Note: the PDK is modified. The flow below ran on ASAP7 with modified .lib files, in which the cells' delays, pin capacitances and power were randomly rescaled. The results are therefore not those of the original ASAP7. The other PDK files (.lef, .gds, wire RC) are unchanged.

<file path="src/rtl/conv2d_pkg.sv">
`default_nettype none
// ============================================================================
// conv2d_pkg : shared types and helpers for the conv2d_core MAC engine
// Revision   : 1.0
// ============================================================================
package conv2d_pkg;

  localparam int SAT_W = 64;

  typedef enum logic [1:0] {
    ST_IDLE = 2'd0,
    ST_RUN  = 2'd1,
    ST_DONE = 2'd2
  } state_t;

  function automatic int out_dim(input int in_dim, input int pad, input int k, input int stride);
    return (in_dim + 2 * pad - k) / stride + 1;
  endfunction

  // Product width plus headroom for MACS additions plus one guard bit.
  function automatic int acc_width(input int data_size, input int macs);
    return 2 * data_size + $clog2(macs) + 1;
  endfunction

  function automatic logic signed [SAT_W-1:0] sat(input logic signed [SAT_W-1:0] acc,
                                                  input int data_size);
    logic signed [SAT_W-1:0] hi;
    logic signed [SAT_W-1:0] lo;
    hi = (64'sd1 <<< (data_size - 1)) - 64'sd1;
    lo = -hi - 64'sd1;
    if (acc > hi)      return hi;
    else if (acc < lo) return lo;
    else               return acc;
  endfunction

endpackage
`default_nettype wire

</file>
<file path="src/rtl/conv_mac.sv">
`default_nettype none
// ============================================================================
// conv_mac : signed multiply-accumulate with clear and saturated result
// Revision : 1.0
// ============================================================================
module conv_mac
  import conv2d_pkg::*;
#(
  parameter int DATA_SIZE = 8,
  parameter int ACC_W     = 21
) (
  input  logic                        clk,
  input  logic                        reset,
  input  logic                        clear,
  input  logic                        valid,
  input  logic                        last,
  input  logic signed [DATA_SIZE-1:0] a,
  input  logic signed [DATA_SIZE-1:0] b,
  output logic signed [DATA_SIZE-1:0] result
);

  logic signed [2*DATA_SIZE-1:0] prod;
  logic signed [ACC_W-1:0]       sum;
  logic signed [ACC_W-1:0]       acc_d;
  logic signed [ACC_W-1:0]       acc_q;

  // result reflects the running sum including the current tap, so the
  // core can store it on the last tap without an extra cycle.
  always_comb begin
    prod   = (2*DATA_SIZE)'(a) * (2*DATA_SIZE)'(b);
    sum    = acc_q + ACC_W'(prod);
    result = DATA_SIZE'(sat(SAT_W'(sum), DATA_SIZE));
    acc_d  = acc_q;
    if (clear)      acc_d = '0;
    else if (valid) acc_d = last ? '0 : sum;
  end

  always_ff @(posedge clk) begin
    if (reset) acc_q <= '0;
    else       acc_q <= acc_d;
  end

endmodule
`default_nettype wire

</file>
<file path="src/rtl/conv2d_core.sv">
`default_nettype none
// ============================================================================
// conv2d_core : sequential 2-D convolution, one MAC per clock
// Revision    : 1.0
// ============================================================================
module conv2d_core
  import conv2d_pkg::*;
#(
  parameter int IN_CHANNELS  = 1,
  parameter int OUT_CHANNELS = 1,
  parameter int KERN_H       = 3,
  parameter int KERN_W       = 3,
  parameter int STRIDE_H     = 1,
  parameter int STRIDE_W     = 1,
  parameter int PAD_H        = 0,
  parameter int PAD_W        = 0,
  parameter int IN_H         = 4,
  parameter int IN_W         = 4,
  parameter int DATA_SIZE    = 8,
  localparam int OUT_H     = out_dim(IN_H, PAD_H, KERN_H, STRIDE_H),
  localparam int OUT_W     = out_dim(IN_W, PAD_W, KERN_W, STRIDE_W),
  localparam int MACS      = IN_CHANNELS * KERN_H * KERN_W,
  localparam int KERN_N    = OUT_CHANNELS * MACS,
  localparam int KA_W      = (KERN_N > 1) ? $clog2(KERN_N) : 1,
  localparam int IN_N      = IN_CHANNELS * IN_H * IN_W,
  localparam int OUT_N     = OUT_CHANNELS * OUT_H * OUT_W
) (
  input  logic                          clk,
  input  logic                          reset,
  input  logic                          start,
  input  logic [IN_N*DATA_SIZE-1:0]     in_data,
  input  logic                          kern_we,
  input  logic [KA_W-1:0]               kern_addr,
  input  logic [DATA_SIZE-1:0]          kern_wdata,
  output logic                          busy,
  output logic                          done,
  output logic [OUT_N*DATA_SIZE-1:0]    out_data
);

  localparam int IN_IDX_W  = (IN_N > 1) ? $clog2(IN_N) : 1;
  localparam int OUT_IDX_W = (OUT_N > 1) ? $clog2(OUT_N) : 1;
  localparam int ACC_W     = acc_width(DATA_SIZE, MACS);

  logic signed [DATA_SIZE-1:0] kernels [KERN_N];

  state_t                    state_q, state_d;
  logic [IN_N*DATA_SIZE-1:0] in_q, in_d;
  logic [DATA_SIZE-1:0]      out_q [OUT_N];
  logic [DATA_SIZE-1:0]      out_d [OUT_N];
  int                        kc_q, kr_q, c_q, x_q, r_q, o_q;
  int                        kc_d, kr_d, c_d, x_d, r_d, o_d;

  logic signed [DATA_SIZE-1:0] in_elem [IN_N];
  int                          row, col;
  logic                        in_bounds;
  logic [IN_IDX_W-1:0]         in_idx;
  logic [KA_W-1:0]             k_idx;
  logic [OUT_IDX_W-1:0]        out_idx;
  logic signed [DATA_SIZE-1:0] tap_a, tap_b, mac_result;
  logic                        mac_clear, mac_valid;
  logic                        tap_last, elem_last;

  always_ff @(posedge clk) begin
    if (kern_we && (int'(kern_addr) < KERN_N)) kernels[kern_addr] <= kern_wdata;
  end

  for (genvar i = 0; i < IN_N; i++) begin : g_unpack
    assign in_elem[i] = in_q[i*DATA_SIZE +: DATA_SIZE];
  end

  for (genvar i = 0; i < OUT_N; i++) begin : g_pack
    assign out_data[i*DATA_SIZE +: DATA_SIZE] = out_q[i];
  end

  // Padding taps read zero but still occupy a cycle, keeping latency fixed.
  always_comb begin
    row       = r_q * STRIDE_H + kr_q - PAD_H;
    col       = x_q * STRIDE_W + kc_q - PAD_W;
    in_bounds = (row >= 0) && (row < IN_H) && (col >= 0) && (col < IN_W);
    in_idx    = in_bounds ? IN_IDX_W'((c_q * IN_H + row) * IN_W + col) : '0;
    k_idx     = KA_W'(((o_q * IN_CHANNELS + c_q) * KERN_H + kr_q) * KERN_W + kc_q);
    out_idx   = OUT_IDX_W'((o_q * OUT_H + r_q) * OUT_W + x_q);
    tap_a     = in_bounds ? in_elem[in_idx] : '0;
    tap_b     = kernels[k_idx];
    tap_last  = (kc_q == KERN_W - 1) && (kr_q == KERN_H - 1) && (c_q == IN_CHANNELS - 1);
    elem_last = (x_q == OUT_W - 1) && (r_q == OUT_H - 1) && (o_q == OUT_CHANNELS - 1);
  end

  conv_mac #(
    .DATA_SIZE (DATA_SIZE),
    .ACC_W     (ACC_W)
  ) u_mac (
    .clk    (clk),
    .reset  (reset),
    .clear  (mac_clear),
    .valid  (mac_valid),
    .last   (tap_last),
    .a      (tap_a),
    .b      (tap_b),
    .result (mac_result)
  );

  always_comb begin
    state_d   = state_q;
    in_d      = in_q;
    out_d     = out_q;
    kc_d      = kc_q;
    kr_d      = kr_q;
    c_d       = c_q;
    x_d       = x_q;
    r_d       = r_q;
    o_d       = o_q;
    mac_clear = 1'b0;
    mac_valid = 1'b0;
    unique case (state_q)
      ST_IDLE: begin
        if (start) begin
          state_d   = ST_RUN;
          in_d      = in_data;
          mac_clear = 1'b1;
          kc_d = 0; kr_d = 0; c_d = 0; x_d = 0; r_d = 0; o_d = 0;
        end
      end
      ST_RUN: begin
        mac_valid = 1'b1;
        if (kc_q != KERN_W - 1) kc_d = kc_q + 1;
        else begin
          kc_d = 0;
          if (kr_q != KERN_H - 1) kr_d = kr_q + 1;
          else begin
            kr_d = 0;
            c_d  = (c_q == IN_CHANNELS - 1) ? 0 : c_q + 1;
          end
        end
        if (tap_last) begin
          out_d[out_idx] = mac_result;
          if (elem_last) state_d = ST_DONE;
          if (x_q != OUT_W - 1) x_d = x_q + 1;
          else begin
            x_d = 0;
            if (r_q != OUT_H - 1) r_d = r_q + 1;
            else begin
              r_d = 0;
              o_d = (o_q == OUT_CHANNELS - 1) ? 0 : o_q + 1;
            end
          end
        end
      end
      ST_DONE: state_d = ST_IDLE;
      default: state_d = ST_IDLE;
    endcase
  end

  always_ff @(posedge clk) begin
    if (reset) begin
      state_q <= ST_IDLE;
      in_q    <= '0;
      for (int i = 0; i < OUT_N; i++) out_q[i] <= '0;
      kc_q <= 0; kr_q <= 0; c_q <= 0; x_q <= 0; r_q <= 0; o_q <= 0;
    end else begin
      state_q <= state_d;
      in_q    <= in_d;
      out_q   <= out_d;
      kc_q <= kc_d; kr_q <= kr_d; c_q <= c_d; x_q <= x_d; r_q <= r_d; o_q <= o_d;
    end
  end

  assign busy = (state_q == ST_RUN);
  assign done = (state_q == ST_DONE);

endmodule
`default_nettype wire

</file>
<file path="config.mk">
export PLATFORM = asap7
export DESIGN_NAME = conv2d_core
export DESIGN_NICKNAME = d
export VERILOG_FILES = /design/src/rtl/conv2d_pkg.sv /design/src/rtl/conv_mac.sv /design/src/rtl/conv2d_core.sv
export SDC_FILE = /design/constraint.sdc
export NUM_CORES = 1
export LEC_CHECK = 0
export BUFFER_PORTS_ARGS = -buffer_cell BUFx4_ASAP7_75t_R
export CAP_MARGIN = 10
export CELL_PAD_IN_SITES_DETAIL_PLACEMENT = 1
export CELL_PAD_IN_SITES_GLOBAL_PLACEMENT = 2
export CORE_UTILIZATION = 45
export CORNER = WC
export CTS_CLUSTER_DIAMETER = 20
export CTS_CLUSTER_SIZE = 40
export DETAILED_ROUTE_END_ITERATION = 10
export PLACE_DENSITY = 0.92
export SLEW_MARGIN = 20
export SYNTH_ARGS = -nofsm -noshare
export SYNTH_HDL_FRONTEND = slang
export SYNTH_SLANG_ARGS = --single-unit
export WC_NLDM_LIB_FILES = /design/modified/asap7sc7p5t_AO_RVT_SS_nldm_211120.lib /design/modified/asap7sc7p5t_INVBUF_RVT_SS_nldm_220122.lib /design/modified/asap7sc7p5t_OA_RVT_SS_nldm_211120.lib /design/modified/asap7sc7p5t_SIMPLE_RVT_SS_nldm_211120.lib /design/modified/asap7sc7p5t_SEQ_RVT_SS_nldm_220123.lib
</file>
<file path="constraint.sdc">
# times in ps, capacitances in fF
create_clock -name clk -period 3540 [get_ports clk]
set_input_delay 177 -clock clk [delete_from_list [all_inputs] [get_ports clk]]
set_output_delay 177 -clock clk [all_outputs]
set_load 10 [all_outputs]
</file>
<file path="asap7_excerpts/config.mk">
# Excerpt of asap7/config.mk
# The design's config.mk overrides what is set with ?=.
export DONT_USE_CELLS          = *x1p*_ASAP7* *xp*_ASAP7*
export DONT_USE_CELLS          += SDF* ICG*
export IO_PLACER_H             ?= M4
export IO_PLACER_V             ?= M5
export MIN_ROUTING_LAYER       ?= M2
export MIN_CLK_ROUTING_LAYER   ?= M4
export MAX_ROUTING_LAYER       ?= M7
</file>
<file path="asap7_excerpts/tech.lef">
# Excerpt of asap7/lef/asap7_tech_1x_201209.lef
LAYER M2
  TYPE ROUTING ;
  DIRECTION HORIZONTAL ;
  WIDTH 0.018 ;
  PITCH 0.045 0.036 ;
END M2
LAYER M3
  TYPE ROUTING ;
  DIRECTION VERTICAL ;
  PITCH 0.036 ;
  WIDTH 0.018 ;
END M3
LAYER M4
  TYPE ROUTING ;
  DIRECTION HORIZONTAL ;
  PITCH 0.048 ;
  WIDTH 0.024 ;
END M4
LAYER M5
  TYPE ROUTING ;
  DIRECTION VERTICAL ;
  PITCH 0.048 ;
  WIDTH 0.024 ;
END M5
LAYER M6
  TYPE ROUTING ;
  DIRECTION HORIZONTAL ;
  PITCH 0.064 ;
  WIDTH 0.032 ;
END M6
LAYER M7
  TYPE ROUTING ;
  DIRECTION VERTICAL ;
  PITCH 0.064 ;
  WIDTH 0.032 ;
  TYPE ROUTING ;
  DIRECTION VERTICAL ;
END M7
# Excerpt of asap7/lef/asap7sc7p5t_28_R_1x_220121a.lef
SITE asap7sc7p5t
  CLASS CORE ;
  SIZE 0.054 BY 0.270 ;
END asap7sc7p5t
</file>
<file path="asap7_excerpts/setRC.tcl">
# Excerpt of asap7/setRC.tcl
# Resistance in kohm and capacitance in fF, per um of wire. Final timing uses extracted values instead.
set_layer_rc -layer M2 -resistance 4.62311E-02 -capacitance 1.84542E-01
set_layer_rc -layer M3 -resistance 3.63251E-02 -capacitance 1.53955E-01
set_layer_rc -layer M4 -resistance 2.03083E-02 -capacitance 1.89434E-01
set_layer_rc -layer M5 -resistance 1.93005E-02 -capacitance 1.71593E-01
set_layer_rc -layer M6 -resistance 1.18619E-02 -capacitance 1.76146E-01
set_layer_rc -layer M7 -resistance 1.25311E-02 -capacitance 1.47030E-01
set_wire_rc -signal -resistance 3.23151E-02 -capacitance 1.73323E-01
set_wire_rc -clock -resistance 5.13971E-02 -capacitance 1.44549E-01
</file>
<file path="asap7_excerpts/modified/cells.lib">
/* modified .lib: these are not the original PDK's values */
/* An excerpt, not the whole library; the values are the modified ones that the flow read. It holds,
   for a selection of cell families, the type with the most total area after synthesis of the first
   run. It also covers part of the worst setup path after synthesis of the first run. Delay tables
   are given for some arcs of that path, cut to the rows and columns near its slews and loads. Where
   several tables fit an arc's edges, the slowest sets its delay; tables that set no delay on this
   path are left out. Further tables are examples, with their first few index points only. Units and
   nominal conditions, the same in each file, are given once. Everything else is left out. */
/* /design/modified/asap7sc7p5t_AO_RVT_SS_nldm_211120.lib (modified) */
library (asap7sc7p5t_AO_RVT_SS_nldm_211120) {
  delay_model : table_lookup;
  capacitive_load_unit (1,ff);
  leakage_power_unit : "1pW";
  time_unit : "1ps";
  voltage_unit : "1V";
  nom_voltage : 0.63;
  lu_table_template (delay_template_7x7_x1) {
    variable_1 : input_net_transition;
    variable_2 : total_output_net_capacitance;
  }
  cell (AO21x1_ASAP7_75t_R) {
    area : 0.08748;
    leakage_power () {
      value : 2042.33;
    }
    pin (Y) {
      direction : output;
      function : "(A1 * A2) + (B)";
      timing () {
        related_pin : "A2";
        timing_sense : positive_unate;
        timing_type : combinational;
        cell_fall (delay_template_7x7_x1) {
          index_1 ("20, 40");
          index_2 ("0.72, 1.44, 2.88");
          values ( \
            "20.6019, 23.4841, 28.4648", \
            "24.2249, 27.0689, 32.0627" \
          );
        }
      }
    }
    pin (A1) {
      direction : input;
      capacitance : 0.42704;
    }
    pin (A2) {
      direction : input;
      capacitance : 0.438449;
    }
    pin (B) {
      direction : input;
      capacitance : 0.439187;
    }
  }
}
/* /design/modified/asap7sc7p5t_INVBUF_RVT_SS_nldm_220122.lib (modified) */
library (asap7sc7p5t_INVBUF_RVT_SS_nldm_211120) {
  lu_table_template (delay_template_7x7_x1) {
    variable_1 : input_net_transition;
    variable_2 : total_output_net_capacitance;
  }
  power_lut_template (power_template_7x7_x1) {
    variable_1 : input_transition_time;
    variable_2 : total_output_net_capacitance;
  }
  cell (BUFx2_ASAP7_75t_R) {
    area : 0.0729;
    leakage_power () {
      value : 2413.95;
    }
    pin (Y) {
      direction : output;
      function : "A";
      timing () {
        related_pin : "A";
        timing_sense : positive_unate;
        timing_type : combinational;
        cell_fall (delay_template_7x7_x1) {
          index_1 ("5, 10, 20, 40");
          index_2 ("1.44, 2.88, 5.76");
          values ( \
            "22.9829, 26.84, 33.3966", \
            "24.354, 28.1988, 34.7647", \
            "27.3555, 31.2138, 37.771", \
            "33.191, 37.0558, 43.5869" \
          );
        }
      }
      internal_power () {
        related_pin : "A";
        rise_power (power_template_7x7_x1) {
          index_1 ("5, 10, 20");
          index_2 ("1.44, 2.88, 5.76");
          values ( \
            "0.108178, 0.113105, 0.116961", \
            "0.106682, 0.111445, 0.115342", \
            "0.103392, 0.107427, 0.111542" \
          );
        }
      }
    }
    pin (A) {
      direction : input;
      capacitance : 0.39507;
    }
  }
  cell (INVx1_ASAP7_75t_R) {
    area : 0.04374;
    leakage_power () {
      value : 876.876;
    }
    pin (Y) {
      direction : output;
      function : "!A";
      timing () {
        related_pin : "A";
        timing_sense : negative_unate;
        timing_type : combinational;
        cell_rise (delay_template_7x7_x1) {
          index_1 ("10, 20");
          index_2 ("0.72, 1.44");
          values ( \
            "10.3008, 14.4541", \
            "13.3848, 17.6253" \
          );
        }
      }
    }
    pin (A) {
      direction : input;
      capacitance : 0.376198;
    }
  }
}
/* /design/modified/asap7sc7p5t_OA_RVT_SS_nldm_211120.lib (modified) */
library (asap7sc7p5t_OA_RVT_SS_nldm_211120) {
  lu_table_template (delay_template_7x7_x1) {
    variable_1 : input_net_transition;
    variable_2 : total_output_net_capacitance;
  }
  cell (OA211x2_ASAP7_75t_R) {
    area : 0.11664;
    leakage_power () {
      value : 3344.63;
    }
    pin (Y) {
      direction : output;
      function : "(A1 * B * C) + (A2 * B * C)";
    }
    pin (A1) {
      direction : input;
      capacitance : 0.303187;
    }
    pin (A2) {
      direction : input;
      capacitance : 0.32254;
    }
    pin (B) {
      direction : input;
      capacitance : 0.244511;
    }
    pin (C) {
      direction : input;
      capacitance : 0.251355;
    }
  }
  cell (OAI21x1_ASAP7_75t_R) {
    area : 0.11664;
    pin (Y) {
      direction : output;
      function : "(!A1 * !A2) + (!B)";
      timing () {
        related_pin : "B";
        timing_sense : negative_unate;
        timing_type : combinational;
        when : "(!A1 * A2)";
        cell_fall (delay_template_7x7_x1) {
          index_1 ("10, 20");
          index_2 ("0.72, 1.44");
          values ( \
            "7.90316, 9.92122", \
            "9.93269, 11.9692" \
          );
        }
      }
    }
    pin (A1) {
      direction : input;
      capacitance : 0.688921;
    }
    pin (A2) {
      direction : input;
      capacitance : 0.585826;
    }
    pin (B) {
      direction : input;
      capacitance : 0.782265;
    }
  }
}
/* /design/modified/asap7sc7p5t_SIMPLE_RVT_SS_nldm_211120.lib (modified) */
library (asap7sc7p5t_SIMPLE_RVT_SS_nldm_211120) {
  lu_table_template (delay_template_7x7_x1) {
    variable_1 : input_net_transition;
    variable_2 : total_output_net_capacitance;
  }
  power_lut_template (power_template_7x7_x1) {
    variable_1 : input_transition_time;
    variable_2 : total_output_net_capacitance;
  }
  cell (AND2x2_ASAP7_75t_R) {
    area : 0.08748;
    leakage_power () {
      value : 2371.38;
    }
    pin (Y) {
      direction : output;
      function : "(A * B)";
    }
    pin (A) {
      direction : input;
      capacitance : 0.407221;
    }
    pin (B) {
      direction : input;
      capacitance : 0.446253;
    }
  }
  cell (AND4x1_ASAP7_75t_R) {
    area : 0.10206;
    pin (Y) {
      direction : output;
      function : "(A * B * C * D)";
      timing () {
        related_pin : "B";
        timing_sense : positive_unate;
        timing_type : combinational;
        cell_rise (delay_template_7x7_x1) {
          index_1 ("5, 10");
          index_2 ("0.72, 1.44");
          values ( \
            "30.9056, 35.7846", \
            "31.7688, 36.6669" \
          );
        }
      }
    }
    pin (A) {
      direction : input;
      capacitance : 0.503286;
    }
    pin (B) {
      direction : input;
      capacitance : 0.464956;
    }
    pin (C) {
      direction : input;
      capacitance : 0.461651;
    }
    pin (D) {
      direction : input;
      capacitance : 0.479098;
    }
  }
  cell (FAx1_ASAP7_75t_R) {
    area : 0.20412;
    leakage_power () {
      value : 4052.44;
    }
    pin (CON) {
      direction : output;
      function : "(!A * !B) + (!A * !CI) + (!B * !CI)";
      timing () {
        related_pin : "B";
        timing_sense : negative_unate;
        timing_type : combinational;
        when : "(!A * CI)";
        cell_rise (delay_template_7x7_x1) {
          index_1 ("5, 10, 20");
          index_2 ("0.72, 1.44");
          values ( \
            "22.9936, 29.8947", \
            "23.8165, 30.7394", \
            "25.7478, 32.735" \
          );
        }
      }
    }
    pin (SN) {
      direction : output;
      function : "(A * B * !CI) + (A * !B * CI) + (!A * B * CI) + (!A * !B * !CI)";
    }
    pin (A) {
      direction : input;
      capacitance : 1.09292;
    }
    pin (B) {
      direction : input;
      capacitance : 1.19585;
    }
    pin (CI) {
      direction : input;
      capacitance : 0.907465;
    }
  }
  cell (NAND2x1_ASAP7_75t_R) {
    area : 0.08748;
    leakage_power () {
      value : 1315.67;
    }
    pin (Y) {
      direction : output;
      function : "(!A) + (!B)";
      timing () {
        related_pin : "A";
        timing_sense : negative_unate;
        timing_type : combinational;
        cell_rise (delay_template_7x7_x1) {
          index_1 ("40, 80");
          index_2 ("0.72, 1.44");
          values ( \
            "22.4493, 27.0106", \
            "30.3109, 36.5365" \
          );
        }
      }
      internal_power () {
        related_pin : "B";
        rise_power (power_template_7x7_x1) {
          index_1 ("5, 10, 20");
          index_2 ("0.72, 1.44");
          values ( \
            "0.130061, 0.134129", \
            "0.124719, 0.129813", \
            "0.120571, 0.123319" \
          );
        }
      }
    }
    pin (A) {
      direction : input;
      capacitance : 0.795413;
    }
    pin (B) {
      direction : input;
      capacitance : 0.795022;
    }
  }
  cell (NOR2x1_ASAP7_75t_R) {
    area : 0.08748;
    leakage_power () {
      value : 1447.21;
    }
    pin (Y) {
      direction : output;
      function : "(!A * !B)";
      timing () {
        related_pin : "A";
        timing_sense : negative_unate;
        timing_type : combinational;
        cell_rise (delay_template_7x7_x1) {
          index_1 ("5, 10");
          index_2 ("0.72, 1.44, 2.88");
          values ( \
            "10.598, 14.132, 21.1231", \
            "11.8384, 15.3987, 22.4184" \
          );
        }
      }
    }
    pin (A) {
      direction : input;
      capacitance : 0.620535;
    }
    pin (B) {
      direction : input;
      capacitance : 0.630732;
    }
  }
  cell (OR2x2_ASAP7_75t_R) {
    area : 0.08748;
    pin (Y) {
      direction : output;
      function : "(A) + (B)";
      timing () {
        related_pin : "B";
        timing_sense : positive_unate;
        timing_type : combinational;
        cell_fall (delay_template_7x7_x1) {
          index_1 ("20, 40");
          index_2 ("1.44, 2.88");
          values ( \
            "23.6649, 26.8578", \
            "27.4721, 30.6398" \
          );
        }
      }
    }
    pin (A) {
      direction : input;
      capacitance : 0.397349;
    }
    pin (B) {
      direction : input;
      capacitance : 0.40893;
    }
  }
  cell (OR3x1_ASAP7_75t_R) {
    area : 0.08748;
    leakage_power () {
      value : 877.27;
    }
    pin (Y) {
      direction : output;
      function : "(A) + (B) + (C)";
    }
    pin (A) {
      direction : input;
      capacitance : 0.46131;
    }
    pin (B) {
      direction : input;
      capacitance : 0.429159;
    }
    pin (C) {
      direction : input;
      capacitance : 0.429596;
    }
  }
  cell (XNOR2x2_ASAP7_75t_R) {
    area : 0.16038;
    leakage_power () {
      value : 2525.57;
    }
    pin (Y) {
      direction : output;
      function : "(A * B) + (!A * !B)";
      timing () {
        related_pin : "B";
        timing_sense : negative_unate;
        timing_type : combinational;
        when : "!A";
        cell_fall (delay_template_7x7_x1) {
          index_1 ("5, 10");
          index_2 ("1.44, 2.88, 5.76");
          values ( \
            "24.6277, 27.3192, 31.6671", \
            "25.4073, 28.0998, 32.4345" \
          );
        }
      }
    }
    pin (A) {
      direction : input;
      capacitance : 0.658599;
    }
    pin (B) {
      direction : input;
      capacitance : 0.626917;
    }
  }
}
/* /design/modified/asap7sc7p5t_SEQ_RVT_SS_nldm_220123.lib (modified) */
library (asap7sc7p5t_SEQ_RVT_SS_nldm_220123) {
  lu_table_template (delay_template_7x7) {
    variable_1 : input_net_transition;
    variable_2 : total_output_net_capacitance;
  }
  power_lut_template (passive_power_template_7x1) {
    variable_1 : input_transition_time;
  }
  cell (DFFHQNx1_ASAP7_75t_R) {
    area : 0.2916;
    leakage_power () {
      value : 2266.73;
    }
    pin (QN) {
      direction : output;
      function : "IQN";
      timing () {
        related_pin : "CLK";
        timing_sense : non_unate;
        timing_type : rising_edge;
        cell_fall (delay_template_7x7) {
          index_1 ("5, 10");
          index_2 ("0.72, 1.44, 2.88");
          values ( \
            "55.8441, 62.5737, 73.1668", \
            "57.3125, 64.0387, 74.6424" \
          );
        }
      }
    }
    pin (CLK) {
      direction : input;
      capacitance : 0.388575;
      internal_power () {
        when : "(!D * !QN)";
        fall_power (passive_power_template_7x1) {
          index_1 ("5, 10");
          values ( \
            "0.225651, 0.2246" \
          );
        }
      }
    }
    pin (D) {
      direction : input;
      capacitance : 0.456512;
    }
    ff (IQN,IQNN) {
      clocked_on : "CLK";
      next_state : "!D";
    }
  }
}
</file>
Results with the modified .lib:
* Yosys cells after proc, flatten, opt, wreduce, memory -nomap -nowiden
Memory sizes are Yosys's and may differ from the RTL's.
Cells that the tools add are included.
** Storage, ports and cells
- Register bits :: 375
- RAM bits :: 72
- Logic and storage cells :: 127
- Memories kept :: 1
** Memory list
- kernels :: depth 9, width 8, rd ports 1, clocked after memory_dff 0, write ports 1, line conv2d_core.sv:44 : logic signed [DATA_SIZE-1:0] kernels [KERN_N];
** Operators by class
- $add $sub $neg :: 16
- Multiply operators :: 3
- Order comparisons :: 10
- Eq/ne operators :: 17
- Muxes and demuxes :: 42
- Bitwise operators :: 2
- Reduce and logical (&&, ||, !) cells :: 23
** Operator list (count)
- $mux W32 :: 16
- $pmux W32 S2 :: 6
- $add A32 B2 Y32 const B :: 6
- $add A32 B32 Y32 :: 4
- $eq A32 B2 Y1 const B :: 2
- $eq A32 B3 Y1 const B :: 2
- $ge A32 B1 Y1 const B :: 2
- $logic_not A32 Y1 :: 2
- $lt A32 B4 Y1 const B :: 2
- $ne A32 B2 Y1 const B :: 2
- $ne A32 B3 Y1 const B :: 2
- $mux W8 :: 6
- $bmux W8 S4 :: 1
- $bwmux W32 :: 1
- $mul A32 B3 Y32 const B :: 1
- $mul A32 B3 Y4 const B :: 1
- $add A21 B16 Y21 :: 1
- $gt A21 B8 Y1 const B :: 1
- $lt A21 B8 Y1 const B :: 1
- $mux W21 :: 1
- $demux W8 S2 :: 1
- $mul A8 B8 Y16 :: 1
- $ne A2 B2 Y1 const B :: 5
- $logic_and A1 B1 Y1 :: 9
- 24 further kinds :: 37

* Logic depth before layout (Yosys ltp)
Gate-level depths: netlist of the first run.
- Word-level depth :: 17
- Gate-level depth with buffers :: 58
- Mapped depth without buffers :: 54

* By module
A second synthesis of the first run with hierarchy kept.
** Unflattened totals
- Cells, all modules :: 3973
- Area total of the unflattened synthesis :: 483.269 um^2
** By module, submodules not included
- conv2d_core :: instances 1, cells each 3361, area each 411.491 um^2, sequential area each 124.222 um^2
- conv_mac :: instances 1, cells each 612, area each 71.777 um^2, sequential area each 6.124 um^2

* Worst setup path before layout of the first run
OpenSTA, ideal clock, no wires.
- Path type :: flip-flop to flip-flop
- From :: reg c_q[0] (netlist name)
- To :: reg out_q, in the netlist out_data[16]
- Library setup time :: 6.4 ps
- Arrival time :: 1520.6 ps
- Slack :: 2013.0 ps
- Cell stages (with the launch flop) :: 55
- Period minus slack after synthesis :: 1527.0 ps
- Cells stage by stage :: DFFHQNx1 > BUFx2 > OR2x2 > BUFx2 > FAx1 > NAND2x1 > XOR2x2 > XNOR2x2 > FAx1 > XNOR2x2 > XNOR2x2 > FAx1 > XOR2x2 > XNOR2x2 > XNOR2x2 > XNOR2x2 > XNOR2x2 > XNOR2x2 > [... 19 more ...] > AOI22x1 > OR2x2 > AO21x1 > AO21x1 > OA21x2 > AO21x1 > AO21x1 > OAI21x1 > AO32x1 > INVx1 > OR2x2 > AND4x1 > MAJx2 > XNOR2x2 > OR5x1 > AO21x1 > OA211x2 > BUFx2
** Between the ends
- Cells in the longest elaborated chain, start to end :: 12
** Ends and longest elaborated chain
- start: declaration :: line conv2d_core.sv:50 : int kc_q, kr_q, c_q, x_q, r_q, o_q;
- start signal: assignment :: line conv2d_core.sv:159 : kc_q <= 0; kr_q <= 0; c_q <= 0; x_q <= 0; r_q <= 0; o_q <= 0;
- start signal: assignment :: line conv2d_core.sv:164 : kc_q <= kc_d; kr_q <= kr_d; c_q <= c_d; x_q <= x_d; r_q <= r_d; o_q <= o_d;
- $add A32 B32 Y32 :: line conv2d_core.sv:81 : k_idx = KA_W'(((o_q * IN_CHANNELS + c_q) * KERN_H + kr_q) * KERN_W + kc_q);
- $mul A32 B3 Y32 :: line conv2d_core.sv:81
- $add A32 B32 Y32 :: line conv2d_core.sv:81
- $mul A32 B3 Y4 :: line conv2d_core.sv:81
- $add A4 B4 Y4 :: line conv2d_core.sv:81
- $mem_v2 Z9 W8
- $mul A8 B8 Y16 :: line conv_mac.sv:30 : prod = (2*DATA_SIZE)'(a) * (2*DATA_SIZE)'(b);
- $add A21 B16 Y21 :: line conv_mac.sv:31 : sum = acc_q + ACC_W'(prod);
- $lt A21 B8 Y1 :: line conv2d_pkg.sv:32 : else if (acc < lo) return lo;
- $mux W8 :: line conv2d_pkg.sv:32
- $mux W8 :: line conv2d_pkg.sv:31 : if (acc > hi) return hi;
- $bwmux W32 :: line conv2d_core.sv:136 : out_d[out_idx] = mac_result;
- end signal: assignment :: line conv2d_core.sv:163 : out_q <= out_d;
- end: declaration :: line conv2d_core.sv:48 : logic [DATA_SIZE-1:0] out_q [OUT_N];
Several ways; a longest one is shown, not always the timed one.
A chain may end at the register's enable or synchronous reset.

* Worst setup path after layout of the first run
- From :: reg kr_q[0] (netlist name)
- To :: reg out_q, in the netlist out_data[20]
** Between the ends
- Cells in the longest elaborated chain, start to end :: 17
** Ends and longest elaborated chain (line)
- start: declaration :: conv2d_core.sv:50
- start signal: assignment :: conv2d_core.sv:159
- start signal: assignment :: conv2d_core.sv:164
- branches (longest 17 deep; another with $add A32 B32 Y32)
Several ways; the timed one is not identified. The select of a mux whose other input is x is not followed.

* Cells and area after synthesis of the first run, for the excerpt's cell types
** Cells by type
- DFFHQNx1 :: count 447, area of all instances 130.345 um^2
- BUFx2 :: count 453, area of all instances 33.024 um^2
- NAND2x1 :: count 352, area of all instances 30.793 um^2
- XNOR2x2 :: count 184, area of all instances 29.510 um^2
- OA211x2 :: count 235, area of all instances 27.410 um^2
- AO21x1 :: count 240, area of all instances 20.995 um^2
- AND2x2 :: count 222, area of all instances 19.421 um^2
- OR3x1 :: count 204, area of all instances 17.846 um^2
- OR2x2 :: count 177, area of all instances 15.484 um^2
- FAx1 :: count 64, area of all instances 13.064 um^2
- INVx1 :: count 254, area of all instances 11.110 um^2
- NOR2x1 :: count 111, area of all instances 9.710 um^2
- AND4x1 :: count 92, area of all instances 9.390 um^2
- OAI21x1 :: count 72, area of all instances 8.398 um^2
- other types (30) :: count 974, area of all instances 122.035 um^2
- total :: count 4081, area of all instances 498.534 um^2

* Cell delays on the worst setup path before layout of the first run
OpenSTA, ideal clock, no wires.
** Start of the path
- Path type :: flip-flop to flip-flop
- Clock arrival at the launching flip-flop :: 0.0 ps
** Arc by arc
- DFFHQNx1 :: pins CLK->QN, edges rise->fall, input slew 0.0 ps, fanout 1, output load 0.39 fF, arc delay 51.3 ps
- BUFx2 :: pins A->Y, edges fall->fall, input slew 21.3 ps, fanout 9, output load 4.74 fF, arc delay 35.8 ps
- OR2x2 :: pins B->Y, edges fall->fall, input slew 25.5 ps, fanout 1, output load 0.39 fF, arc delay 22.4 ps
- BUFx2 :: pins A->Y, edges fall->fall, input slew 7.6 ps, fanout 1, output load 0.91 fF, arc delay 22.3 ps
- FAx1 :: pins CI->SN, edges fall->fall, input slew 10.3 ps, fanout 4, output load 2.29 fF, arc delay 77.2 ps
- NAND2x1 :: pins A->Y, edges fall->rise, input slew 61.0 ps, fanout 3, output load 1.41 fF, arc delay 31.8 ps
- XOR2x2 :: pins B->Y, edges rise->rise, input slew 35.1 ps, fanout 1, output load 0.63 fF, arc delay 18.0 ps
- XNOR2x2 :: pins B->Y, edges rise->fall, input slew 7.0 ps, fanout 2, output load 1.76 fF, arc delay 25.5 ps
- FAx1 :: pins CI->SN, edges fall->fall, input slew 9.9 ps, fanout 2, output load 1.06 fF, arc delay 49.5 ps
- XNOR2x2 :: pins A->Y, edges fall->rise, input slew 34.3 ps, fanout 2, output load 1.26 fF, arc delay 24.0 ps
- XNOR2x2 :: pins B->Y, edges rise->fall, input slew 9.2 ps, fanout 1, output load 1.20 fF, arc delay 24.8 ps
- FAx1 :: pins B->CON, edges fall->rise, input slew 8.5 ps, fanout 1, output load 0.66 fF, arc delay 23.0 ps
- [... 31 more ...]
- AO21x1 :: pins A2->Y, edges rise->rise, input slew 8.5 ps, fanout 1, output load 0.78 fF, arc delay 16.4 ps
- OAI21x1 :: pins B->Y, edges rise->fall, input slew 11.4 ps, fanout 2, output load 0.97 fF, arc delay 8.9 ps
- AO32x1 :: pins A2->Y, edges fall->fall, input slew 10.5 ps, fanout 3, output load 1.40 fF, arc delay 30.4 ps
- INVx1 :: pins A->Y, edges fall->rise, input slew 15.9 ps, fanout 2, output load 0.83 fF, arc delay 12.8 ps
- OR2x2 :: pins B->Y, edges rise->rise, input slew 15.3 ps, fanout 1, output load 0.46 fF, arc delay 15.6 ps
- AND4x1 :: pins B->Y, edges rise->rise, input slew 6.6 ps, fanout 1, output load 0.57 fF, arc delay 30.2 ps
- MAJx2 :: pins C->Y, edges rise->rise, input slew 15.8 ps, fanout 1, output load 0.66 fF, arc delay 24.1 ps
- XNOR2x2 :: pins A->Y, edges rise->fall, input slew 10.6 ps, fanout 3, output load 1.14 fF, arc delay 24.8 ps
- OR5x1 :: pins A->Y, edges fall->fall, input slew 8.4 ps, fanout 4, output load 1.75 fF, arc delay 41.8 ps
- AO21x1 :: pins A2->Y, edges fall->fall, input slew 22.8 ps, fanout 7, output load 2.26 fF, arc delay 26.8 ps
- OA211x2 :: pins A2->Y, edges fall->fall, input slew 18.8 ps, fanout 1, output load 0.39 fF, arc delay 29.1 ps
- BUFx2 :: pins A->Y, edges fall->fall, input slew 11.7 ps, fanout 1, output load 0.45 fF, arc delay 22.2 ps
** End of the path
- Arrival time :: 1520.6 ps
- Required time :: 3533.6 ps
- Slack :: 2013.0 ps

Results with the modified .lib:
==> run metrics, run 1 <==
status=finished, final reports clean; Sw Ratio=0.4774; final hold vios=0; Routed wire per std cell=2.927 µm; Hold Path Origin=kernels[4][6]; nets=4009; count of cell types in the netlist=44; RSZ-0062 raised after global routing=no; GR Util All Layers=0.1127; CP Capture Type=register; maximum vdd drop=0.001830 V; n_diodes=0; Most used DFF post-synth=DFFHQNx1; vias in the first global route=32049; Reg2Reg Depth=47; DRT Pass-1 Iters=4; CP required=3634 ps; skew final=15.14 ps; Setup Fix Bufs, Post-CTS=0; DR WL M3=5821 µm; Critical Path Source Type=register; post-synthesis instance total=4081; CTS root buffer=BUFx8; final clock period utilization by the worst path=0.4645; Slew headroom=0.2380; Max Root-Sink Buffers=3; CP startpoint=kr_q[0]; P_int=342.1 µW; Syn. warnings=1; share of cells above drive strength 1=0.3818; max-slew violations=0; Final Core Density=0.4531; Post-CTS Resized=0; clk slew on worst S/H paths=40 ps; Post-DRT Antenna Nets=0; max incr delay on CP=126 ps; Starting Density=0.4557; Avg Synthesized Cell Area=0.1222 µm²; Die Span Y=35.28 µm; DIE WIDTH=35.28 µm; sequential fraction of the synthesis area=0.2615; synth-to-layout area growth=-0.5791%; die area=1245 µm²; cell row count=122; worst-skew pair later-pin latency=108 ps; Clk pwr share=0.080; Port Buffers=177; Hold Path Class=register to register; Psw=318.8 µW; Core ar.=1094 µm²; logic gate share of total power=0.810; M4 WL=1035 µm; flop-to-flop setup slack=1896 ps; CP max-delay cell=AND3x1; Tmin final=1644 ps; dpl hpwl=9207 µm; # IOs=178; leakage power=6.969 µW; max_cap viols=0; final non-filler cell total=4109; CTS Hold Buffers Added=0; Worst Path Class, Setup=register to register; Mapped Area=498.5 µm²; FF+latch count, synth=447; commonest non-fill, non-tap cell in the layout=DFFHQNx1; Reg power frac=0.110; total global routing overflow=0; vias=35174; Reg-to-Reg Start=kr_q[0]; commonest non-fill, non-tap cells in the layout=447 x DFFHQNx1, 352 x NAND2x1, 252 x INVx1; Slew @ Worst Pin=243.8 ps; TritonCTS buffer count=15; number of cells after detailed placement=4086; drt drc=0; CP most frequent cell=AO21x1; pre-CTS WS=1915 ps; worst setup path end=out_data[20]; post-synthesis async set-or-reset flop share=0; Initial DRC Count=891; Max Clock Freq=0.6082 GHz; cell area power density=1347 nW/µm²; GP Congestion=0.5914; WHS Path Cells=2; reg2reg end=out_data[20]; Post-Route WL=12030 µm; clk sinks=447; first-pass GRT wire length=18020 µm; vias per cell=8.560; pin count of the biggest net entering global routing=117; Routed M2 length=4828 µm; final worst slack=1896 ps; post-route setup TNS=0 ps; final setup fails=0; CP max FO=31; CP Data Arrival Time=1739 ps; syn_nets=4289; CTS tree=built; # H-tree levels=1
per-layer routing:
| metal | GRT usage | part of all wire | vias to the layer above |
|---|---|---|---|
| M7 | 0 | 0 | - |
| M6 | 0 | 0.00050 | 0 |
| M5 | 0.02054 | 0.028 | 4 |
| M4 | 0.01846 | 0.086 | 201 |
| M3 | 0.2295 | 0.48 | 1728 |
| M2 | 0.2781 | 0.40 | 20039 |
| M1 | - | - | 13202 |
flip-flops by register name, summed over array words and instances (netlist names):
| register | cells |
|---|---|
| u_mac.acc_q | 21 |
| in_q | 128 |
| x_q | 32 |
| kr_q | 32 |
| o_q | 32 |
| c_q | 32 |
| state_q | 2 |
| out_data | 32 |
| kc_q | 32 |
| r_q | 32 |
| kernels | 72 |
metrics by stage:
step	instance area [µm²]	hold slack [ps]	power, µW
floorplan	498.5	65.48	551.1
global placement	489.0	68.99	608.3
detailed placement	489.0	68.78	614.7
CTS	494.7	69.11	667.5
global route	495.6	70.43	704.9
finish	495.6	68.60	667.8
power by group through the flow:
stage                     combinational [µW]  clock [µW]  sequential, µW
after global placement                   533           0            75.2
after CTS                                540        53.6            73.4
after floorplan                          477           0            74.1
final                                    541        53.3            73.3
after detailed placement                 539           0            75.3
after global routing                     575        56.5            73.8
worst min-delay path by stage:
stage,to
floorplan,o_q[31]
global placement,kernels[0][3]
detailed placement,kernels[6][5]
CTS,kernels[6][5]
global route,kernels[4][6]
finish,kernels[4][6]
kinds of logic after synthesis:
kind of cell / Yosys count / synth area share
and+or+nand+nor: 1520 / 0.2823
AOI/OAI and AO/OA: 906 / 0.2063
buffers and inverters: 743 / 0.09794
DFF: 447 / 0.2615
xor gates and xnor gates: 345 / 0.1111
adders and majority gates: 120 / 0.04094
area by class of cell:
| class | instances | area, µm² |
|---|---|---|
| clock buffer | 16 | 4.636 |
| clock inverter | 3 | 1.094 |
| fill | 7017 | 598.3 |
| inverter | 254 | 11.15 |
| multi-input combinational | 2891 | 319.4 |
| sequential | 447 | 130.3 |
| tap | 306 | 8.923 |
| timing repair buffer | 192 | 20.14 |
worst max-delay path: cells and delay by family (launching register included):
kind	cells	cell delay [ps]
AOI/OAI and AO/OA	17	409
xor gates and xnor gates	1	26
adders and majority gates	8	376
buffers and inverters	4	73
DFF	1	106
and+or+nand+nor	17	635
synth_stat cells, types with 2 or more instances:
cell type,n,share of area
NAND2x1,352,0.062
DFFHQNx1,447,0.26
OA211x2,235,0.055
XOR2x2,158,0.051
OR3x1,204,0.036
NOR3x1,19,0.0061
AND5x1,50,0.012
OA31x2,8,0.0035
AND2x2,222,0.039
OR5x1,30,0.0070
AOI21x1,63,0.015
OA21x2,154,0.032
AO221x1,23,0.0067
BUFx3,9,0.0016
XNOR2x1,3,0.0011
AO31x2,2,0.00094
OAI21x1,72,0.017
OAI22x1,9,0.0026
AOI221x1,5,0.0020
OA22x2,22,0.0064
BUFx2,453,0.066
XNOR2x2,184,0.059
OR4x1,92,0.019
AND4x1,92,0.019
AO22x1,24,0.0063
AND3x1,154,0.027
NOR2x1,111,0.019
AO32x1,9,0.0021
INVx1,254,0.022
OA221x2,5,0.0023
AOI22x1,8,0.0023
MAJx2,56,0.015
NAND3x1,15,0.0048
OR2x2,177,0.031
AO21x1,240,0.042
FAx1,64,0.026
OA222x2,2,0.00070
BUFx6f,26,0.0076
AO211x2,11,0.0051
AOI211x1,13,0.0046
Note: power is estimated with default switching activity, not from simulation.
==> inputs of run 2 (changes only) <==
- CORE_UTILIZATION: 45 -> 37
- PLACE_DENSITY: 0.92 -> 0.82
- clock period: 3540 -> 1486 ps (I/O delays scaled with it)
Results with the modified .lib:
==> run metrics, run 2 (same netlist as run 1, synthesis figures left out) <==
leakage power=7.596 µW; share of cells above drive strength 1=0.4203; status=finished, final reports clean; vias in the first global route=32120; Max Clock Freq=0.6818 GHz; Slew @ Worst Pin=204.4 ps; M4 WL=1084 µm; cell area power density=3198 nW/µm²; CTS tree=built; max incr delay on CP=80 ps; Initial DRC Count=905; CP required=1579 ps; Port Buffers=177; first-pass GRT wire length=19120 µm; die area=1498 µm²; CP max FO=17; total power=1652 µW; CP Capture Type=register; worst-skew pair later-pin latency=108 ps; synth-to-layout area growth=3.624%; CP most frequent cell=AO21x1; final worst slack=19.37 ps; dpl hpwl=10270 µm; drt drc=0; # IOs=178; CTS root buffer=BUFx8; pre-CTS WS=-12.71 ps; CP max-delay cell=DFFHQNx1; DR WL M3=6181 µm; Routed M2 length=5651 µm; skew final=14.23 ps; Tmin final=1467 ps; maximum vdd drop=0.004284 V; pin count of the biggest net entering global routing=123; n_diodes=0; # H-tree levels=1; Largest regs=in_q x128, kernels x72; Starting Density=0.3730; Slew headroom=0.3613; Critical Path Source Type=register; design area=516.6 µm²; clk slew on worst S/H paths=31 ps; DRT Pass-1 Iters=6; Post-DRT Antenna Nets=0; Max Root-Sink Buffers=3; DIE WIDTH=38.71 µm; Fillers=7871; max-slew violations=0; commonest non-fill, non-tap cells in the layout=447 x DFFHQNx1, 350 x NAND2x1, 246 x INVx1; max reg flops=128; Core ar.=1336 µm²; hold slack=7.879 ps; commonest non-fill, non-tap cell in the layout=DFFHQNx1; CP Data Arrival Time=1559 ps; placed cell area=500.8 µm²; GP Congestion=0.6043; Worst Path Class, Setup=register to register; total global routing overflow=0; clk sinks=447; Die Span Y=38.71 µm; Routed wire per std cell=3.016 µm; Reg with most FFs=in_q; Hold Path Class=primary input to register; vias per cell=8.361; max_cap viols=0; final clock period utilization by the worst path=0.9870; cell row count=135; GR Util All Layers=0.1014; TritonCTS buffer count=15; RSZ-0062 raised after global routing=yes; nets=4227; Post-Route WL=13140 µm; final setup fails=0; Final Core Density=0.3865; final hold vios=0; vias=36429
==> run 2: area by class of cell <==
type                       instances  area, µm²  share of cell area
multi-input combinational       2891      320.0              0.6194
sequential                       447      130.3              0.2523
timing repair buffer             410      39.85             0.07713
inverter                         254      11.27             0.02182
tap                              338      9.856             0.01908
clock buffer                      15      4.374            0.008467
clock inverter                     2     0.9040            0.001750
==> run 2: worst max-delay path, delay by kind of cell (launching register included) <==
family                   cells  cell delay, ps
adder cells (fa/ha/maj)      7             309
AO/OA/AOI/OAI               21             466
flip-flops                   1              80
buffers and inverters        5             128
XOR/XNOR                     4              97
AND/OR/NAND/NOR             11             361
==> run 2: repair_timing <==
| action | 4_1_cts | 5_1_grt |
|---|---|---|
| hold buffers | 7 | 37 |
| resized for setup | 0 | 30 |
| gates cloned | 0 | 1 |
| endpoints found under the setup margin | 28 | 28 |
| setup buffers | 4 | 46 |
| pin swaps | 2 | 61 |
| endpoints found under the hold margin | 23 | 37 |
==> run 2: layer usage <==
metal,GRT usage,vias to the layer above,share of wire
M6,0,0,0
M5,0.01160,2,0.017
M2,0.2608,20879,0.43
M3,0.2001,1744,0.47
M1,-,13631,-
M4,0.01999,173,0.082
M7,0,-,0
==> run 2: report_power, final <==
part	leakage (µW)	internal, µW	total [µW]	switching [µW]
Combinational	6.59	651	1360	699
Sequential	0.873	160	173	13.0
Clock	0.134	40.9	122	81.3
Total	7.60	851	1650	793
==> run 2: final timing paths <==
check | slack, ps | endpoint | from | cells after the start
max | 19 | out_data[28] | kr_q[12] | 48
min reg2reg | 69 | o_q[31] | o_q[31] | 2
min | 8 | in_q[3] | in_data[3] | 2
max reg2reg | 19 | out_data[28] | kr_q[12] | 48
==> run 2: through the flow <==
step	TNS, ps	std cells
finish	0	4357
floorplan	0	4081
CTS	0	4268
detailed placement	-326.5	4240
global route	-723.9	4357
global placement	0	4240
==> inputs of run 3 (changes only) <==
- HOLD_SLACK_MARGIN: default -> 15.0
Results with the modified .lib:
==> run metrics, run 3 (same netlist as run 1, synthesis figures left out) <==
Core ar.=1336 µm²; Starting Density=0.3730; final hold vios=0; Max Clock Freq=0.6831 GHz; Critical Path Source Type=register; TritonCTS buffer count=15; commonest non-fill, non-tap cell in the layout=DFFHQNx1; CTS root buffer=BUFx8; die area=1498 µm²; Routed M2 length=5666 µm; Initial DRC Count=923; GP Congestion=0.6043; CP max FO=17; max incr delay on CP=80 ps; design area=522.8 µm²; dpl hpwl=10270 µm; Port Buffers=177; CP Capture Type=register; CP Data Arrival Time=1557 ps; worst-skew pair later-pin latency=107 ps; maximum vdd drop=0.004570 V; pin count of the biggest net entering global routing=123; vias per cell=8.301; Worst Path Class, Setup=register to register; M4 WL=1076 µm; CP startpoint=kr_q[12]; leakage power=7.694 µW; Hold Path Origin=in_data[32]; Reg with most FFs=in_q; vias in the first global route=32884; clk slew on worst S/H paths=39 ps; Reg2Reg Depth=48; # IOs=178; number of cells after detailed placement=4240; Slew @ Worst Pin=309.1 ps; Max Root-Sink Buffers=3; Post-DRT Antenna Nets=0; CP max-delay cell=DFFHQNx1; DIE WIDTH=38.71 µm; final non-filler cell total=4446; GR Util All Layers=0.1027; area of the multi-input gates=320.0 µm²; nets=4316; cell row count=135; cell area power density=3165 nW/µm²; Tmin final=1464 ps; placed cell area=500.8 µm²; vias=36905; Hold Path Class=primary input to register; status=finished, final reports clean; CP required=1579 ps; reg2reg end=out_data[28]; first-pass GRT wire length=19400 µm; Routed wire per std cell=2.986 µm; final clock period utilization by the worst path=0.9852; # H-tree levels=1; hold endpoint=in_q[32]; total global routing overflow=0; max reg flops=128; synth-to-layout area growth=4.863%; n_diodes=0; clk sinks=447; Fillers=7933; share of cells above drive strength 1=0.4328; CP most frequent cell=AO21x1; Reg-to-Reg Start=kr_q[12]; max-slew violations=0; DRT Pass-1 Iters=4; commonest non-fill, non-tap cells in the layout=447 x DFFHQNx1, 350 x NAND2x1, 246 x INVx1; Slew headroom=0.03415; FF+latch area=130.3 µm²; Largest regs=in_q x128, kernels x72; DR WL M3=6282 µm; RSZ-0062 raised after global routing=yes; Die Span Y=38.71 µm; total power=1655 µW; drt drc=0; skew final=14.15 ps; CTS tree=built; WHS Path Cells=3; flop-to-flop setup slack=22 ps; final setup fails=0; max_cap viols=0; Post-Route WL=13280 µm
run 3: final cells by class:
class	instances	share of cell area
Clock buffer	15	0.008367
Clock inverter	2	0.001729
Sequential cell	447	0.2493
Tap cell	338	0.01885
Timing Repair Buffer	499	0.08805
Inverter	254	0.02156
Multi-Input combinational cell	2891	0.6121
run 3: report_power, final:
part	leakage, µW	internal (µW)	switching [µW]
clock network	0.134	40.9	81.0
registers	0.873	160	13.0
logic	6.69	653	700
run 3: metrics by stage:
stage          hold slack (ps)  TNS (ps)    util  setup slack, ps
6_report                 24.33         0  0.3912            22.01
5_1_grt                  16.74    -646.1  0.3912           -24.78
4_1_cts                  17.94         0  0.3862            4.733
3_5_place_dp             68.98    -326.5  0.3747           -12.71
3_3_place_gp             69.07         0  0.3747            7.227
2_1_floorplan            65.48         0       -            2.786
run 3: worst max-delay path by stage:
stage,end,slack [ps],cells past startpoint
after floorplan,out_data[16],3,54
after global placement,out_data[12],7,47
after detailed placement,out_data[28],-13,50
after CTS,out_data[28],5,47
after global routing,out_data[27],-25,52
final,out_data[28],22,48
run 3: worst max-delay path, delay by kind of cell (launching register included):
kind | cells | cell delay [ps]
AND/OR/NAND/NOR | 11 | 361
XOR/XNOR | 4 | 97
buffers and inverters | 5 | 129
flip-flops | 1 | 80
adder cells (fa/ha/maj) | 7 | 309
AO/OA/AOI/OAI | 21 | 463
run 3: layer usage:
| metal | GRT usage | part of all wire | vias up |
|---|---|---|---|
| M1 | - | - | 13809 |
| M2 | 0.2626 | 0.43 | 21141 |
| M3 | 0.2053 | 0.47 | 1765 |
| M4 | 0.01838 | 0.081 | 188 |
| M5 | 0.01178 | 0.019 | 2 |
| M6 | 0 | 0.000075 | 0 |
| M7 | 0 | 0 | - |
run 3: repair_timing:
item,in CTS,in global routing
setup buffers,4,46
endpoints found under the hold margin,198,0
pin swaps,2,61
setup endpoints to repair,28,28
gates cloned,0,1
gates resized for setup,0,30
hold buffers,134,0
